`src/rtl/unary_bin_decoder.sv`:
```
// rtl/unary_bin_decoder.sv - windowed unary-to-binary decoder (ones count over 2^BITWIDTH enabled samples)
module unary_bin_decoder #(
    parameter int BITWIDTH = 8
) (
    input  logic                iClk,
    input  logic                iRstN,
    input  logic                iEn,
    input  logic                iClr,
    input  logic                iUnary,
    output logic [BITWIDTH-1:0] oBin,
    output logic                oValid,
    output logic                oSat,
    output logic                oBusy
);

    typedef enum logic {
        IDLE  = 1'b0,
        ACCUM = 1'b1
    } state_t;

    // Last window index; also the saturated output value (all ones).
    localparam logic [BITWIDTH-1:0] WIN_LAST = '1;
    localparam logic [BITWIDTH-1:0] WIN_INC  = BITWIDTH'(1);
    // A window of all ones counts to exactly 2^BITWIDTH.
    localparam logic [BITWIDTH:0]   FULL     = {1'b1, {BITWIDTH{1'b0}}};

    state_t              state_q, state_d;
    logic [BITWIDTH-1:0] win_cnt_q, win_cnt_d;
    logic [BITWIDTH:0]   one_cnt_q, one_cnt_d;
    logic [BITWIDTH-1:0] bin_q, bin_d;
    logic                valid_q, valid_d;
    logic                sat_q, sat_d;
    logic                busy_q, busy_d;
    logic [BITWIDTH:0]   total;

    // Next-state: clear beats enable; the last enabled sample closes the window.
    always_comb begin
        state_d   = state_q;
        win_cnt_d = win_cnt_q;
        one_cnt_d = one_cnt_q;
        bin_d     = bin_q;
        sat_d     = sat_q;
        valid_d   = 1'b0;
        total     = one_cnt_q + {{BITWIDTH{1'b0}}, iUnary};
        if (iClr) begin
            win_cnt_d = '0;
            one_cnt_d = '0;
            state_d   = IDLE;
        end else if (iEn) begin
            if (win_cnt_q == WIN_LAST) begin
                bin_d     = (total == FULL) ? WIN_LAST : total[BITWIDTH-1:0];
                sat_d     = (total == FULL);
                valid_d   = 1'b1;
                win_cnt_d = '0;
                one_cnt_d = '0;
                state_d   = IDLE;
            end else begin
                win_cnt_d = win_cnt_q + WIN_INC;
                one_cnt_d = total;
                state_d   = ACCUM;
            end
        end
        busy_d = (state_d == ACCUM);
    end

    // State, counters and registered outputs; reset acts without a clock.
    always_ff @(posedge iClk or negedge iRstN) begin
        if (!iRstN) begin
            state_q   <= IDLE;
            win_cnt_q <= '0;
            one_cnt_q <= '0;
            bin_q     <= '0;
            valid_q   <= 1'b0;
            sat_q     <= 1'b0;
            busy_q    <= 1'b0;
        end else begin
            state_q   <= state_d;
            win_cnt_q <= win_cnt_d;
            one_cnt_q <= one_cnt_d;
            bin_q     <= bin_d;
            valid_q   <= valid_d;
            sat_q     <= sat_d;
            busy_q    <= busy_d;
        end
    end

    assign oBin   = bin_q;
    assign oValid = valid_q;
    assign oSat   = sat_q;
    assign oBusy  = busy_q;

endmodule

```
`config.mk`:
```
export PLATFORM = ihp-sg13g2
export DESIGN_NAME = unary_bin_decoder
export DESIGN_NICKNAME = d
export VERILOG_FILES = /design/src/rtl/unary_bin_decoder.sv
export SDC_FILE = /design/constraint.sdc
export NUM_CORES = 1
export LEC_CHECK = 0
export ABC_AREA = 1
export ABC_CLOCK_PERIOD_IN_PS = 1780
export BUFFER_PORTS_ARGS = -buffer_cell sg13g2_buf_2
export CAP_MARGIN = 20
export CORE_MARGIN = 18
export CORE_UTILIZATION = 61
export CTS_CLUSTER_SIZE = 4
export DETAILED_ROUTE_END_ITERATION = 7
export PLACE_DENSITY = 0.95
export SETUP_SLACK_MARGIN = 0.4
export SYNTH_ARGS = -nofsm -noshare
export SYNTH_HDL_FRONTEND = slang
export SYNTH_SLANG_ARGS = --single-unit
```
`constraint.sdc`:
```
create_clock -name iClk -period 1.78 [get_ports iClk]
set_input_delay 0 -clock iClk [delete_from_list [all_inputs] [get_ports iClk]]
set_output_delay 0 -clock iClk [all_outputs]
set_load 0.02 [all_outputs]
```
`ihp-sg13g2_excerpts/config.mk`:
```
# Excerpt of ihp-sg13g2/config.mk
# The design's config.mk overrides what is set with ?=.
export DONT_USE_CELLS += \
sg13g2_lgcp_1 \
sg13g2_sighold \
sg13g2_slgcp_1 \
sg13g2_dfrbp_2
export IO_PLACER_V ?= Metal2
export IO_PLACER_H ?= Metal3
export MIN_ROUTING_LAYER    ?= Metal2
export MAX_ROUTING_LAYER    ?= Metal5
```
`ihp-sg13g2_excerpts/tech.lef`:
```
# Excerpt of ihp-sg13g2/lef/sg13g2_tech.lef
LAYER Metal1
  TYPE ROUTING ;
  DIRECTION HORIZONTAL ;
  PITCH 0.42 ;
  WIDTH 0.16 ;
END Metal1
LAYER Metal2
  TYPE ROUTING ;
  DIRECTION VERTICAL ;
  PITCH 0.48 ;
  WIDTH 0.20 ;
END Metal2
LAYER Metal3
  TYPE ROUTING ;
  DIRECTION HORIZONTAL ;
  PITCH 0.42 ;
  WIDTH 0.20 ;
END Metal3
LAYER Metal4
  TYPE ROUTING ;
  DIRECTION VERTICAL ;
  PITCH 0.48 ;
  WIDTH 0.20 ;
END Metal4
LAYER Metal5
  TYPE ROUTING ;
  DIRECTION HORIZONTAL ;
  PITCH 0.42 ;
  WIDTH 0.20 ;
END Metal5
# Excerpt of ihp-sg13g2/lef/sg13g2_stdcell.lef
SITE CoreSite
  CLASS CORE ;
  SIZE 0.48 BY 3.78 ;
END CoreSite
```
`ihp-sg13g2_excerpts/setRC.tcl`:
```
# Excerpt of ihp-sg13g2/setRC.tcl
# kohm/um and pF/um, for estimates until the routed wires are extracted.
set_layer_rc -layer Metal2 -resistance 2.53519E-03 -capacitance 1.69121E-04
set_layer_rc -layer Metal3 -resistance 1.54329E-03 -capacitance 1.82832E-04
set_layer_rc -layer Metal4 -resistance 6.31424E-04 -capacitance 1.66454E-04
set_layer_rc -layer Metal5 -resistance 6.84051E-04 -capacitance 8.57431E-05
set_wire_rc -signal -resistance 2.07259E-03 -capacitance 1.73072E-04
set_wire_rc -clock -resistance 2.48603E-03 -capacitance 1.44812E-04
```
`ihp-sg13g2_excerpts/cells.lib`:
```
/* Parts of the Liberty data used for synthesis and timing (excerpt, values as in the source).
   Cells: for some kinds of gate, the type with the most instances after synthesis (run 1). It also
   covers part of the worst setup path after layout (run 1). Some of that path's arcs have their
   delay table, in full. Further tables are examples, with their first few index points only. Other
   cells, attributes and tables are omitted. */
/* ihp-sg13g2/lib/sg13g2_stdcell_typ_1p20V_25C.lib */
library (sg13g2_stdcell_typ_1p20V_25C) {
  delay_model : table_lookup;
  capacitive_load_unit (1,pf);
  leakage_power_unit : "1pW";
  time_unit : "1ns";
  voltage_unit : "1V";
  input_threshold_pct_fall : 50;
  input_threshold_pct_rise : 50;
  nom_temperature : 25;
  nom_voltage : 1.2;
  output_threshold_pct_fall : 50;
  output_threshold_pct_rise : 50;
  slew_lower_threshold_pct_fall : 20;
  slew_lower_threshold_pct_rise : 20;
  slew_upper_threshold_pct_fall : 80;
  slew_upper_threshold_pct_rise : 80;
  operating_conditions (sg13g2_stdcell_typ_1p20V_25C) {
    process : 1;
    temperature : 25;
    voltage : 1.2;
  }
  power_lut_template (POWER_7x7ds1) {
    variable_1 : input_transition_time;
    variable_2 : total_output_net_capacitance;
  }
  lu_table_template (TIMING_DELAY_7x7ds1) {
    variable_1 : input_net_transition;
    variable_2 : total_output_net_capacitance;
  }
  power_lut_template (passive_POWER_7x1ds1) {
    variable_1 : input_transition_time;
  }
  cell (sg13g2_buf_4) {
    area : 14.5152;
    pin (X) {
      direction : "output";
      function : "A";
      timing () {
        related_pin : "A";
        timing_sense : positive_unate;
        timing_type : combinational;
        cell_rise (TIMING_DELAY_7x7ds1) {
          index_1 ("0.0186, 0.0966, 0.174, 0.3294, 0.6408, 1.263, 2.5074");
          index_2 ("0.001, 0.0936, 0.156, 0.2592, 0.432, 0.72, 1.2");
          values ( \
            "0.0708627, 0.146472, 0.190494, 0.262318, 0.382614, 0.582578, 0.915767", \
            "0.112562, 0.189354, 0.233147, 0.305124, 0.425221, 0.625319, 0.958699", \
            "0.142069, 0.221334, 0.264958, 0.336668, 0.456993, 0.657009, 0.989728", \
            "0.186016, 0.270647, 0.313167, 0.384914, 0.504516, 0.704125, 1.03711", \
            "0.250398, 0.343617, 0.387176, 0.458528, 0.576566, 0.774763, 1.10751", \
            "0.343592, 0.452729, 0.497676, 0.567669, 0.685707, 0.882699, 1.21466", \
            "0.476174, 0.609273, 0.659483, 0.731131, 0.84833, 1.04444, 1.3752" \
          );
        }
      }
    }
    pin (A) {
      direction : "input";
      capacitance : 0.00370215;
    }
  }
  cell (sg13g2_dfrbpq_1) {
    area : 48.9888;
    cell_leakage_power : 510.516;
    pin (Q) {
      direction : "output";
      function : "IQ";
    }
    pin (CLK) {
      direction : "input";
      capacitance : 0.00276968;
      internal_power () {
        rise_power (passive_POWER_7x1ds1) {
          index_1 ("0.0186, 0.0966");
          values ( \
            "0.0110468, 0.0106605" \
          );
        }
      }
    }
    pin (D) {
      direction : "input";
      capacitance : 0.00141962;
    }
    pin (RESET_B) {
      direction : "input";
      capacitance : 0.00508666;
    }
    ff (IQ,IQN) {
      clear : "RESET_B'";
      clocked_on : "CLK";
      next_state : "D";
    }
  }
  cell (sg13g2_inv_1) {
    area : 5.4432;
    cell_leakage_power : 63.0032;
    pin (Y) {
      direction : "output";
      function : "!(A)";
    }
    pin (A) {
      direction : "input";
      capacitance : 0.00286745;
    }
  }
  cell (sg13g2_nand2_1) {
    area : 7.2576;
    cell_leakage_power : 81.2456;
    pin (Y) {
      direction : "output";
      function : "!(A*B)";
      timing () {
        related_pin : "A";
        timing_sense : negative_unate;
        timing_type : combinational;
        cell_fall (TIMING_DELAY_7x7ds1) {
          index_1 ("0.0186, 0.0966, 0.174, 0.3294, 0.6408, 1.263, 2.5074");
          index_2 ("0.001, 0.0234, 0.039, 0.0648, 0.108, 0.18, 0.3");
          values ( \
            "0.0301493, 0.124142, 0.187883, 0.29313, 0.469409, 0.762919, 1.25192", \
            "0.0529312, 0.165599, 0.230177, 0.335584, 0.511926, 0.805905, 1.2946", \
            "0.0657727, 0.201198, 0.27019, 0.377409, 0.55381, 0.84744, 1.33675", \
            "0.083334, 0.257155, 0.338092, 0.455491, 0.636576, 0.930417, 1.41947", \
            "0.108238, 0.339725, 0.442995, 0.58445, 0.789091, 1.09727, 1.58804", \
            "0.142924, 0.458353, 0.594399, 0.778627, 1.03151, 1.38982, 1.91688", \
            "0.191579, 0.617376, 0.80621, 1.05328, 1.38733, 1.84044, 2.47157" \
          );
        }
      }
      internal_power () {
        related_pin : "B";
        rise_power (POWER_7x7ds1) {
          index_1 ("0.0186, 0.0966, 0.174");
          index_2 ("0.001, 0.0234");
          values ( \
            "0.00191815, 0.00206323", \
            "0.00176814, 0.00192937", \
            "0.00188254, 0.00186873" \
          );
        }
      }
    }
    pin (A) {
      direction : "input";
      capacitance : 0.00288593;
    }
    pin (B) {
      direction : "input";
      capacitance : 0.00297812;
    }
  }
  cell (sg13g2_nor2_1) {
    area : 7.2576;
    cell_leakage_power : 82.9235;
    pin (Y) {
      direction : "output";
      function : "!(A+B)";
    }
    pin (A) {
      direction : "input";
      capacitance : 0.00304068;
    }
    pin (B) {
      direction : "input";
      capacitance : 0.00291906;
    }
  }
  cell (sg13g2_nor2_2) {
    area : 10.8864;
    pin (Y) {
      direction : "output";
      function : "!(A+B)";
      timing () {
        related_pin : "B";
        timing_sense : negative_unate;
        timing_type : combinational;
        cell_fall (TIMING_DELAY_7x7ds1) {
          index_1 ("0.0186, 0.0966, 0.174, 0.3294, 0.6408, 1.263, 2.5074");
          index_2 ("0.001, 0.0234, 0.039, 0.0648, 0.108, 0.18, 0.3");
          values ( \
            "0.0197571, 0.0476104, 0.0650549, 0.0937577, 0.141823, 0.221673, 0.354802", \
            "0.0386333, 0.0870498, 0.10944, 0.141944, 0.191559, 0.271936, 0.405015", \
            "0.0485818, 0.112864, 0.141504, 0.180362, 0.23623, 0.320312, 0.454285", \
            "0.060578, 0.150354, 0.188545, 0.239802, 0.308881, 0.40617, 0.549165", \
            "0.0757694, 0.202549, 0.257308, 0.327136, 0.420615, 0.5438, 0.714947", \
            "0.0931214, 0.270547, 0.349765, 0.451501, 0.580804, 0.751288, 0.973879", \
            "0.108972, 0.352664, 0.46555, 0.612956, 0.803258, 1.04346, 1.35258" \
          );
        }
      }
    }
    pin (A) {
      direction : "input";
      capacitance : 0.00580332;
    }
    pin (B) {
      direction : "input";
      capacitance : 0.00560432;
    }
  }
}
```
Word-level counts from Yosys, hierarchy flattened
Index checks and enable logic that the tools add are counted.
- add/subtract/negate cells: 2
- equality and inequality tests: 2
- mux-type cells: 13
- bitwise operators: 1
- reduce and logical (&&, ||, !) cells: 2
- operator list (kind ; count):
    $mux W8 ; 4
    $mux W9 ; 3
    $add A9 B1 Y9 ; 1
    $eq A9 B9 Y1 const B ; 1
    $add A8 B1 Y8 const B ; 1
    $eq A8 B8 Y1 const B ; 1
    $mux W1 ; 6
    $reduce_and A3 Y1 ; 1
    $reduce_bool A2 Y1 ; 1
    $not A1 Y1 ; 1
- bits in registers: 28
- input bits: 5
- output and inout port bits: 11
- word-level logic and storage cells: 26

Depth between registers and ports, before layout
Gate-level depths: netlist (run 1).
- depth in word-level cells: 4
- depth in mapped cells: 14

Worst setup path before layout (run 1)
No wires, ideal clock.
- kind: reg2reg
- from: reg one_cnt_q[0]
- to: reg bin_q[0] (netlist: oBin[0])
- library setup time: 0.117 ns
- arrival: 1.062 ns
- setup slack: 0.600 ns
- cell stages (with the launch flop): 11
- path buffers: 1
- cells stage by stage: dfrbpq_1 -> nand2_2 -> nor3_2 -> nand4_1 -> nor2b_2 -> xnor2_1 -> nand3_1 -> buf_4 -> nand2_1 -> nand2_1 -> nand2_1
- word-level cells in the longest chain between the ends: 3
- ends and longest elaborated chain (what ; RTL line ; source):
    from (decl) ; 29 ; logic [BITWIDTH:0] one_cnt_q, one_cnt_d;
    from (signal assigned) ; 79 ; one_cnt_q <= one_cnt_d;
    $add A9 B1 Y9 (*) ; 44 ; total = one_cnt_q + {{BITWIDTH{1'b0}}, iUnary};
    $eq A9 B9 Y1 ; 51 ; bin_d = (total == FULL) ? WIN_LAST : total[BITWIDTH-1:0];
    $mux W8 (*) ; 51 ;
    to (signal assigned) ; 80 ; bin_q <= bin_d;
    to (decl) ; 30 ; logic [BITWIDTH-1:0] bin_q, bin_d;
Mark *: on every way between the ends. The rest lies on a longest branch, timed or not.
A chain may end at the register's enable or synchronous reset.

Worst setup path after layout (run 1)
- from: reg one_cnt_q[0]
- to: reg bin_q[4] (netlist: oBin[4])
Same word-level chain as after synthesis.

Cells and area after synthesis (run 1), for the excerpt's cell types
- cells by type (cell type ; count ; area (um2)):
    nand2_1 ; 53 ; 384.7
    dfrbpq_1 ; 28 ; 1371.7
    nor2_1 ; 18 ; 130.6
    inv_1 ; 17 ; 92.5
    buf_4 ; 1 ; 14.5
    nor2_2 ; 1 ; 10.9
    types not in the excerpt (16) ; 49 ; 495.3
    all cells ; 167 ; 2500.2

Worst setup path after layout (run 1), arc by arc
Loads are pin plus wire capacitance. Wire resistance can move a delay away from a plain table lookup.
- kind: reg2reg
- launch clock arrival: 0.2090 ns
- arc by arc (cell type ; arc ; transitions ; wire delay to the input (ns) ; input slew (ns) ; fanout ; output load (pF) ; cell delay (ns)):
    dfrbpq_2 ; CLK -> Q ; rise -> rise ; 0.0000 ; 0.0760 ; 3 ; 0.0168 ; 0.2198
    nand2_2 ; A -> Y ; rise -> fall ; 0.0002 ; 0.0468 ; 3 ; 0.0170 ; 0.0730
    nor3_2 ; B -> Y ; fall -> rise ; 0.0001 ; 0.0641 ; 2 ; 0.0099 ; 0.1192
    buf_2 ; A -> X ; rise -> rise ; 0.0001 ; 0.0981 ; 2 ; 0.0148 ; 0.1153
    nand3_1 ; A -> Y ; rise -> fall ; 0.0003 ; 0.0430 ; 2 ; 0.0101 ; 0.1084
    nand2_1 ; A -> Y ; fall -> rise ; 0.0001 ; 0.1080 ; 1 ; 0.0046 ; 0.0597
    nand2_1 ; A -> Y ; rise -> fall ; 0.0000 ; 0.0455 ; 3 ; 0.0187 ; 0.1172
    nand2_1 ; B -> Y ; fall -> rise ; 0.0002 ; 0.1177 ; 1 ; 0.0083 ; 0.0842
    nor2_2 ; B -> Y ; rise -> fall ; 0.0001 ; 0.0623 ; 1 ; 0.0045 ; 0.0365
    nand3_1 ; B -> Y ; fall -> rise ; 0.0000 ; 0.0414 ; 2 ; 0.0089 ; 0.0615
    buf_4 ; A -> X ; rise -> rise ; 0.0001 ; 0.0602 ; 8 ; 0.0365 ; 0.1222
    nand2_1 ; A -> Y ; rise -> fall ; 0.0003 ; 0.0523 ; 1 ; 0.0048 ; 0.0575
    nand2_1 ; A -> Y ; fall -> rise ; 0.0000 ; 0.0441 ; 1 ; 0.0062 ; 0.0461
    nand2_1 ; A -> Y ; rise -> fall ; 0.0001 ; 0.0385 ; 1 ; 0.0028 ; 0.0440
- arrival: 1.4751 ns
- required time: 1.8906 ns
- setup slack: 0.4155 ns

==> results.ini, run 1 <==
[status]
outcome=complete, no violations

[sta]
grt_setup_unrepaired=true
finalCritPeriodShare_pct=76.7
hold_viol_final=0
slew-limit-headroom_pct=90.3
fin_skew_ns=0.00333
setup_viol=0
drv_fanout=0
min_period_ns=1.36
fmax_mhz=733
slew_violations=0
setup_tns_ns=0
final.setup.worst_slack_ns=0.415
tightest_slew_ns=0.243

[clocking]
cts.sinks=28
cts-root-buf=buf_2
cts.clk_slew.worst_paths_ns=0.08
cts_tree=done
clock_latency_ns=0.21
clockBufferDepth=2
cts_max_level=2
cts_buffers=5

[grt]
grt_overflow_total=0
use_metal3_pct=9.76
grt_pass1_wl_mm=6.96
antenna_found_initial=0
use_metal4_pct=0
track_usage_pct=6.62
grt_max_degree=9
first_global_vias=1150
grt_busiest_layer=Metal2
grt.metal2_usage_pct=17.7

[run]
cap_violations=0

[final_layout]
antenna-diode-count=0
syn2layout_area_growth_pct=16.4
layout_common_cells=nand2_1 (46), buf_2 (24), dfrbpq_1 (24)
fillers=147
final_common_cell=nand2_1
nets=216
layout-drive-gt1-share_pct=22.5

[die]
rows=16
core_area_um2=3830
start_util_pct=65.2
die_area_um2=10000
ioPinCount=16
die_h_um=100
n_tap_cell=0
die_w_um=100

[route]
drt-pass1-iter-count=4
drt_iter0_markers=64
viasPerCell=6.15
ant_nets=0
routed_wl_mm=4.81
drc_errors=0
vias=1286
routedWlPerCell_um=23.0

[power_and_ir_drop]
ir_worst_vdd_mv=1.87
p_per_area_nw_per_um2=380
power_w=0.00111
leakagePower_nw=78.8

[yosys]
yosys_warnings=1
synth_seq_area_share_pct=54.9
netlist_instances=167
syn-num-nets=172
synth-seq-cells=28
synth.distinct_cells=22
syn_area_um2=2500
syn_area_per_cell_um2=15.0

[worst_setup_path]
cp.required_ns=1.89
arrival_ns=1.48
crit_fanout=8
r2r_cells=13
rrSetupSlack_ns=0.42
reg2reg_from=one_cnt_q[0]$_DFFE_PN0P_
crit_chain=nand2_2 > nor3_2 > buf_2 > nand3_1 > nand2_1 > nand2_1 > nand2_1 > nor2_2 > nand3_1 > buf_4 > nand2_1 > nand2_1 > nand2_1
critical_path_class=flip-flop to flip-flop
crit_top_cell=nand2_1
slowest_delay_ns=0.22
r2r_end=oBin[4]$_DFFE_PN0P_
end_kind=flip-flop
critPathSlowestCell=dfrbpq_2
startpoint_type=flip-flop

[place]
finalWeightedCongestion=0.474
numPortBuffers=15
place_ws_ns=0.296
dp_hpwl_mm=3.29

[min_path]
worstHoldPathType=input pin to asynchronous set/reset pin

==> metal layers <==
metal	part of all wire, %	wire, µm	up-vias
Metal4	7.2	345	2
Metal2	54	2620	578
Metal5	0.58	28	-
Metal1	-	-	633
Metal3	38	1820	73
==> area by class of cell <==
type                       instances  area [µm²]  share of cell area (%)
multi-input combinational        117        1020                    35.0
timing repair buffer              40         350                    12.0
inverter                          19         118                    4.05
clock buffer                       5        45.4                    1.56
sequential                        28        1380                    47.4
==> registers in the layout (all words and copies together), names as in the netlist <==
signal / cells
oBin: 8
oBusy: 1
oSat: 1
oValid: 1
one_cnt_q: 9
win_cnt_q: 8
==> what timing repair did <==
action,CTS,global route
pin swaps,1,9
setup endpoints to repair,9,18
endpoints found under the hold margin,1,0
hold buffers,2,0
gates resized for setup,4,14
setup buffers,2,12
==> critical path: cells and delay by family, from the launching register on <==
family / cells / cell delay [ns]
buffers and inverters: 2 / 0.24
and+or+nand+nor: 11 / 0.81
DFF: 1 / 0.22
==> kinds of logic after synthesis <==
| family | synth area share [%] |
|---|---|
| AO/OA/AOI/OAI | 6.82 |
| XOR/XNOR | 2.32 |
| buffers and inverters | 5.88 |
| flip-flops | 54.9 |
| AND/OR/NAND/NOR | 30.1 |
==> how the worst max path moves through the flow <==
stage | from | endpoint | slack, ns
floorplan | one_cnt_q[0]$_DFFE_PN0P_ | oBin[0]$_DFFE_PN0P_ | 0.60
global placement | one_cnt_q[0]$_DFFE_PN0P_ | oBin[3]$_DFFE_PN0P_ | 0.37
detailed placement | one_cnt_q[0]$_DFFE_PN0P_ | oBin[6]$_DFFE_PN0P_ | 0.30
CTS | win_cnt_q[1]$_DFFE_PN0P_ | oBin[7]$_DFFE_PN0P_ | 0.40
global route | one_cnt_q[0]$_DFFE_PN0P_ | oBin[4]$_DFFE_PN0P_ | 0.31
finish | one_cnt_q[0]$_DFFE_PN0P_ | oBin[4]$_DFFE_PN0P_ | 0.42
==> power breakdown <==
part / switching, W / internal (W) / total [W]
combinational: 0.0000420 / 0.0000225 / 0.0000646
clock: 0.000129 / 0.0000569 / 0.000186
sequential: 0.00000511 / 0.000850 / 0.000855
total: 0.000176 / 0.000930 / 0.00111
==> metrics by stage <==
stage	cells	instance area (µm²)	hold WS, ns	util, %
floorplan	167	2500	0.0712	-
global placement	188	2670	0.176	69.7
detailed placement	188	2670	0.181	69.7
CTS	197	2780	0.0150	72.4
global route	209	2910	0.00242	75.9
finish	209	2910	0.0214	75.9
==> synth_stat cells <==
cell type | instances | share of area (%)
inv_2 | 1 | 0.29
nand2_1 | 53 | 15
nor3_1 | 6 | 2.2
nand4_1 | 1 | 0.44
inv_1 | 17 | 3.7
inv_8 | 1 | 0.73
a21o_1 | 1 | 0.51
nand2b_1 | 1 | 0.36
buf_4 | 1 | 0.58
nand3_1 | 7 | 2.5
nor2b_1 | 3 | 1.1
buf_1 | 2 | 0.58
nor2_2 | 1 | 0.44
nand2_2 | 3 | 1.3
o21ai_1 | 11 | 4.0
dfrbpq_1 | 28 | 55
a22oi_1 | 2 | 0.87
nor2_1 | 18 | 5.2
xnor2_1 | 4 | 2.3
a21oi_1 | 4 | 1.5
nor3_2 | 1 | 0.65
nor2b_2 | 1 | 0.51
Power figures use the tool's default switching activity.
==> inputs of run 2 (changes only) <==
--- a/config.mk
+++ b/config.mk
@@ -6,14 +6,14 @@
 export NUM_CORES = 1
 export LEC_CHECK = 0
 export ABC_AREA = 1
-export ABC_CLOCK_PERIOD_IN_PS = 1780
+export ABC_CLOCK_PERIOD_IN_PS = 1150
 export BUFFER_PORTS_ARGS = -buffer_cell sg13g2_buf_2
 export CAP_MARGIN = 20
 export CORE_MARGIN = 18
-export CORE_UTILIZATION = 61
+export CORE_UTILIZATION = 51
 export CTS_CLUSTER_SIZE = 4
 export DETAILED_ROUTE_END_ITERATION = 7
-export PLACE_DENSITY = 0.95
+export PLACE_DENSITY = 0.87
 export SETUP_SLACK_MARGIN = 0.4
 export SYNTH_ARGS = -nofsm -noshare
 export SYNTH_HDL_FRONTEND = slang
==> constraint.sdc (replaced) <==
create_clock -name iClk -period 1.15 [get_ports iClk]
set_input_delay 0 -clock iClk [delete_from_list [all_inputs] [get_ports iClk]]
set_output_delay 0 -clock iClk [all_outputs]
set_load 0.02 [all_outputs]
==> run 2 against run 1 <==
Effect of this change: the run now ends with negative setup slack unresolved; worst hold slack better by 0.020 ns; non-clock buffer count is 32 higher; power is 69% higher; sequential power is 56% higher; setup slack worse by 0.63 ns; final cell count is 16% higher; clock skew is 0.0055 ns higher; register-to-register slack worse by 0.63 ns; sequential share of layout area is 6.6 points lower; largest power group unchanged.
==> results.ini, run 2 (synthesized netlist as in run 1, its figures left out) <==
[grt]
grt_pass1_wl_mm=8.28
grt_overflow_total=0
use_metal4_pct=0.308
grt_max_degree=9
track_usage_pct=6.87
grt.metal2_usage_pct=18.5
use_metal3_pct=9.79
grt_busiest_layer=Metal2
antenna_found_initial=0
first_global_vias=1378

[place]
place_area_um2=2940
dp_hpwl_mm=3.26
dp.cells=217
numPortBuffers=15
finalWeightedCongestion=0.495

[route]
routedWlPerCell_um=25.5
routed_wl_mm=6.19
drt_iter0_markers=204
ant_nets=0
drc_errors=0
drt-pass1-iter-count=4
vias=1466
viasPerCell=6.03

[final_layout]
layout-drive-gt1-share_pct=36.2
finish.instance_area_um2=3380
largest_register_ffs=9
syn2layout_area_growth_pct=35.3
nets=248
final_common_cell=buf_1
layout_common_cells=buf_1 (43), nand2_1 (31), nand2_2 (25)
instances_no_fill=243
antenna-diode-count=0
largest-register=one_cnt_q

[worst_setup_path]
reg2reg_from=one_cnt_q[0]$_DFFE_PN0P_
crit_fanout=8
critical_path_class=flip-flop to flip-flop
startpoint_type=flip-flop
cp.required_ns=1.24
rrSetupSlack_ns=-0.21
end_kind=flip-flop
r2r_end=oBin[4]$_DFFE_PN0P_
r2r_cells=12
arrival_ns=1.45

[clocking]
cts.clk_slew.worst_paths_ns=0.05
cts_tree=done
clock_latency_ns=0.20
clockBufferDepth=2
cts_max_level=2
cts_buffers=5
cts.sinks=28
cts-root-buf=buf_4

[die]
core_area_um2=4740
ioPinCount=16
die_w_um=106
rows=18
start_util_pct=52.8
die_h_um=106
n_tap_cell=0
die_area_um2=11200

[power_and_ir_drop]
power_w=0.00187
leakagePower_nw=112
p_per_area_nw_per_um2=552
ir_worst_vdd_mv=8.61

[sta]
grt_setup_unrepaired=true
min_period_ns=1.36
drv_fanout=0
setup_viol=22
finalCritPeriodShare_pct=119
final.setup.worst_slack_ns=-0.213
slew_violations=0
fin_skew_ns=0.00884
fmax_mhz=734
tightest_slew_ns=0.246
hold_viol_final=0
setup_tns_ns=-3.12
slew-limit-headroom_pct=90.2

[run]
cap_violations=0

[min_path]
worstHoldPathType=input pin to asynchronous set/reset pin

[status]
violations=negative setup slack
outcome=complete, but fails checks

==> run 2: cell count changes in the layout (fill, tap and decap cells not counted), sizes merged <==
cell | previous run | this run
buf | 43 | 78
dlygate4sd3 | 2 | 1
==> run 2: power breakdown <==
part | switching (W) | internal, W
registers | 0.00000629 | 0.00133
clock network | 0.000209 | 0.000181
logic | 0.0000876 | 0.0000555
total | 0.000303 | 0.00156
==> run 2: area by class of cell <==
cell class,count,area [µm²]
multi-input cells,117,1140
repair buffers,72,655
inverters,19,123
fillers,195,1350
flip-flops and latches,28,1380
clock buffers,7,87.1
==> run 2: through the flow <==
step	hold slack [ns]	utilization, %	worst slack (ns)
after CTS	0.0178	68.4	-0.137
after global routing	0.0228	71.4	-0.316
after floorplan	0.0712	-	-0.0192
final	0.0413	71.4	-0.213
after detailed placement	0.185	62.2	-0.138
after global placement	0.177	62.2	-0.0897
==> run 2: worst max-delay path by stage <==
stage	start	cells past startpoint	end	slack [ns]
finish	one_cnt_q[0]$_DFFE_PN0P_	12	oBin[4]$_DFFE_PN0P_	-0.21
global route	one_cnt_q[0]$_DFFE_PN0P_	12	oBin[2]$_DFFE_PN0P_	-0.32
CTS	one_cnt_q[1]$_DFFE_PN0P_	14	oBin[6]$_DFFE_PN0P_	-0.14
detailed placement	one_cnt_q[0]$_DFFE_PN0P_	14	oBin[6]$_DFFE_PN0P_	-0.14
global placement	one_cnt_q[0]$_DFFE_PN0P_	13	oBin[6]$_DFFE_PN0P_	-0.09
floorplan	one_cnt_q[0]$_DFFE_PN0P_	11	oBin[0]$_DFFE_PN0P_	-0.02
==> run 2: timing repair <==
item                       CTS  global route
hold endpoints to repair     1             0
resized for setup           33            16
pin swaps                   16            10
setup endpoints to repair   25            25
hold buffers                 1             0
gates cloned                 0             0
setup buffers                9             9
==> run 2: routing by layer <==
| layer | vias to the layer above | part of all wire, % | routed length (µm) |
|---|---|---|---|
| Metal1 | 707 | - | - |
| Metal2 | 680 | 54 | 3310 |
| Metal3 | 77 | 35 | 2190 |
| Metal4 | 2 | 11 | 686 |
| Metal5 | - | 0.032 | 2 |
==> run 2: worst max-delay path, cell delays in order, from the launching register on <==
cell and delay, ns:
dfrbpq_2 0.20, nand2_2 0.07, nor3_2 0.10, nand4_1 0.11
buf_2 0.12, nor2b_2 0.08, nand3_1 0.11, nand2_1 0.07
nand3_1 0.12, buf_4 0.14, nand2_2 0.04, nand2_1 0.05
nand2_1 0.05
==> inputs of run 3 (changes only) <==
--- a/config.mk
+++ b/config.mk
@@ -6,14 +6,14 @@
 export NUM_CORES = 1
 export LEC_CHECK = 0
 export ABC_AREA = 1
-export ABC_CLOCK_PERIOD_IN_PS = 1150
+export ABC_CLOCK_PERIOD_IN_PS = 1650
 export BUFFER_PORTS_ARGS = -buffer_cell sg13g2_buf_2
 export CAP_MARGIN = 20
 export CORE_MARGIN = 18
-export CORE_UTILIZATION = 51
+export CORE_UTILIZATION = 61
 export CTS_CLUSTER_SIZE = 4
 export DETAILED_ROUTE_END_ITERATION = 7
-export PLACE_DENSITY = 0.87
+export PLACE_DENSITY = 0.95
 export SETUP_SLACK_MARGIN = 0.4
 export SYNTH_ARGS = -nofsm -noshare
 export SYNTH_HDL_FRONTEND = slang
==> constraint.sdc (replaced) <==
create_clock -name iClk -period 1.65 [get_ports iClk]
set_input_delay 0 -clock iClk [delete_from_list [all_inputs] [get_ports iClk]]
set_output_delay 0 -clock iClk [all_outputs]
set_load 0.02 [all_outputs]
==> run 3 against run 2 <==
Effect of this change: the run now ends clean; register-to-register slack better by 0.37 ns; clock skew is 0.0024 ns lower; die area is 11% lower; first-iteration DRC count is 28% lower; flip-flop and latch count stayed put; cell area is 11% lower; non-clock buffer count is 29 lower.
==> results.ini, run 3 (synthesized netlist as in run 1, its figures left out) <==
[die]
die_w_um=100
die_h_um=100
ioPinCount=16
n_tap_cell=0
rows=16
start_util_pct=65.2
core_area_um2=3830
die_area_um2=10000

[sta]
final.setup.worst_slack_ns=0.156
hold_viol_final=0
fmax_mhz=669
slew_violations=0
tightest_slew_ns=0.246
setup_tns_ns=0
finalCritPeriodShare_pct=90.5
min_period_ns=1.49
fin_skew_ns=0.00645
slew-limit-headroom_pct=90.2
drv_fanout=0
setup_viol=0
grt_setup_unrepaired=true
hold-worst-slack_ns=0.0693

[power_and_ir_drop]
pwr-share-comb_pct=7.1
power.share.switching_pct=16.2
intPower_w=0.00101
pwr-share-clk_pct=16.4
p_seq_share_pct=76.6
ir_worst_vdd_mv=4.54
switchingPower_w=0.000196
leakagePower_nw=74.3
p_per_area_nw_per_um2=400

[final_layout]
syn2layout_area_growth_pct=20.5
layout-drive-gt1-share_pct=28.3
layout_common_cells=nand2_1 (40), buf_2 (23), dfrbpq_1 (23)
largest_register_ffs=9
nets=219
instances_no_fill=212
final_common_cell=nand2_1
antenna-diode-count=0
largest-register=one_cnt_q

[worst_setup_path]
startpoint_type=flip-flop
crit_fanout=8
arrival_ns=1.59
cp.required_ns=1.75
end_kind=flip-flop
critical_path_class=flip-flop to flip-flop

[grt]
antenna_found_initial=0
grt_max_degree=9
track_usage_pct=7.05
grt_overflow_total=0
first_global_vias=1240
grt_pass1_wl_mm=7.53

[place]
finalWeightedCongestion=0.474
dp_hpwl_mm=3.19
dp.cells=188
place_ws_ns=0.171
numPortBuffers=15

[route]
drt_iter0_markers=146
drt-pass1-iter-count=4
viasPerCell=6.37
vias=1351
ant_nets=0
routed_wl_mm=5.42
drc_errors=0
routedWlPerCell_um=25.6

[status]
outcome=complete, no violations

[clocking]
clock_latency_ns=0.21
cts.sinks=28
cts_max_level=2
cts-root-buf=buf_2
cts_buffers=5
cts.clk_slew.worst_paths_ns=0.08
clockBufferDepth=2
cts_tree=done

[run]
cap_violations=0

[min_path]
worstHoldPathType=input pin to flip-flop

==> run 3: cell count changes in the layout (fill, tap and decap cells not counted), moves of 2 or more <==
cell           before  now
buf_4               7    2
nor2_1              9   14
nand2_1            31   40
buf_8               4    2
nand2_2            25   16
dlygate4sd3_1       1    3
nor2_2             10    5
buf_1              43   18
nor3_1              1    6
nor3_2              6    1
==> run 3: final timing paths <==
path                       slack [ns]                        to                startpoint  depth (start not counted)
max                              0.16       oBin[2]$_DFFE_PN0P_  one_cnt_q[0]$_DFFE_PN0P_                         12
min                              0.07  win_cnt_q[0]$_DFFE_PN0P_                      iClr                          4
max reg2reg                      0.16       oBin[2]$_DFFE_PN0P_  one_cnt_q[0]$_DFFE_PN0P_                         12
min reg2reg                      0.31       oBin[0]$_DFFE_PN0P_       oBin[0]$_DFFE_PN0P_                          2
max in group asynchronous        0.79          oSat$_DFFE_PN0P_                     iRstN                          4
min in group asynchronous        0.40  win_cnt_q[1]$_DFFE_PN0P_                     iRstN                          2
==> run 3: layout make-up <==
type,instances,area (µm²)
sequential,28,1380
multi-input combinational,117,1050
fill,139,818
timing repair buffer,43,419
inverter,19,122
clock buffer,5,45.4
==> run 3: per-stage QoR <==
stage | util (%) | power, W | area [µm²]
after floorplan | - | 0.000976 | 2500
after global placement | 69.8 | 0.000999 | 2670
after detailed placement | 69.8 | 0.00100 | 2670
after CTS | 75.9 | 0.00119 | 2910
after global routing | 78.6 | 0.00124 | 3010
final | 78.6 | 0.00121 | 3010
==> run 3: metal layers <==
metal,up-vias,GRT usage (%),routed length [µm]
Metal3,95,10.6,1980
Metal4,6,0.502,536
Metal1,638,-,-
Metal5,-,0,51
Metal2,612,18.0,2860
==> run 3: timing repair <==
item,4_1_cts,5_1_grt
setup endpoints to repair,18,20
hold buffers,2,1
hold endpoints to repair,1,6
setup buffers,10,6
gates resized for setup,23,11
pin swaps,14,13
==> run 3: power groups by stage <==
stage | sequential, W | combinational, W | clock [W]
finish | 0.000923 | 0.0000853 | 0.000197
global route | 0.000921 | 0.0000921 | 0.000227
global placement | 0.000942 | 0.0000568 | 0
floorplan | 0.000943 | 0.0000329 | 0
detailed placement | 0.000943 | 0.0000583 | 0
CTS | 0.000923 | 0.0000672 | 0.000199
==> run 3: critical path, cell delays in order, from the launching register on <==
cell	delay (ns)
dfrbpq_2	0.21
nand2_2	0.07
nor2_2	0.09
nand3_1	0.16
xnor2_1	0.17
nor2_1	0.09
nand2_1	0.09
nor2_1	0.09
nand3_1	0.14
buf_4	0.13
nand2_1	0.04
nand2_1	0.06
nand2_1	0.05
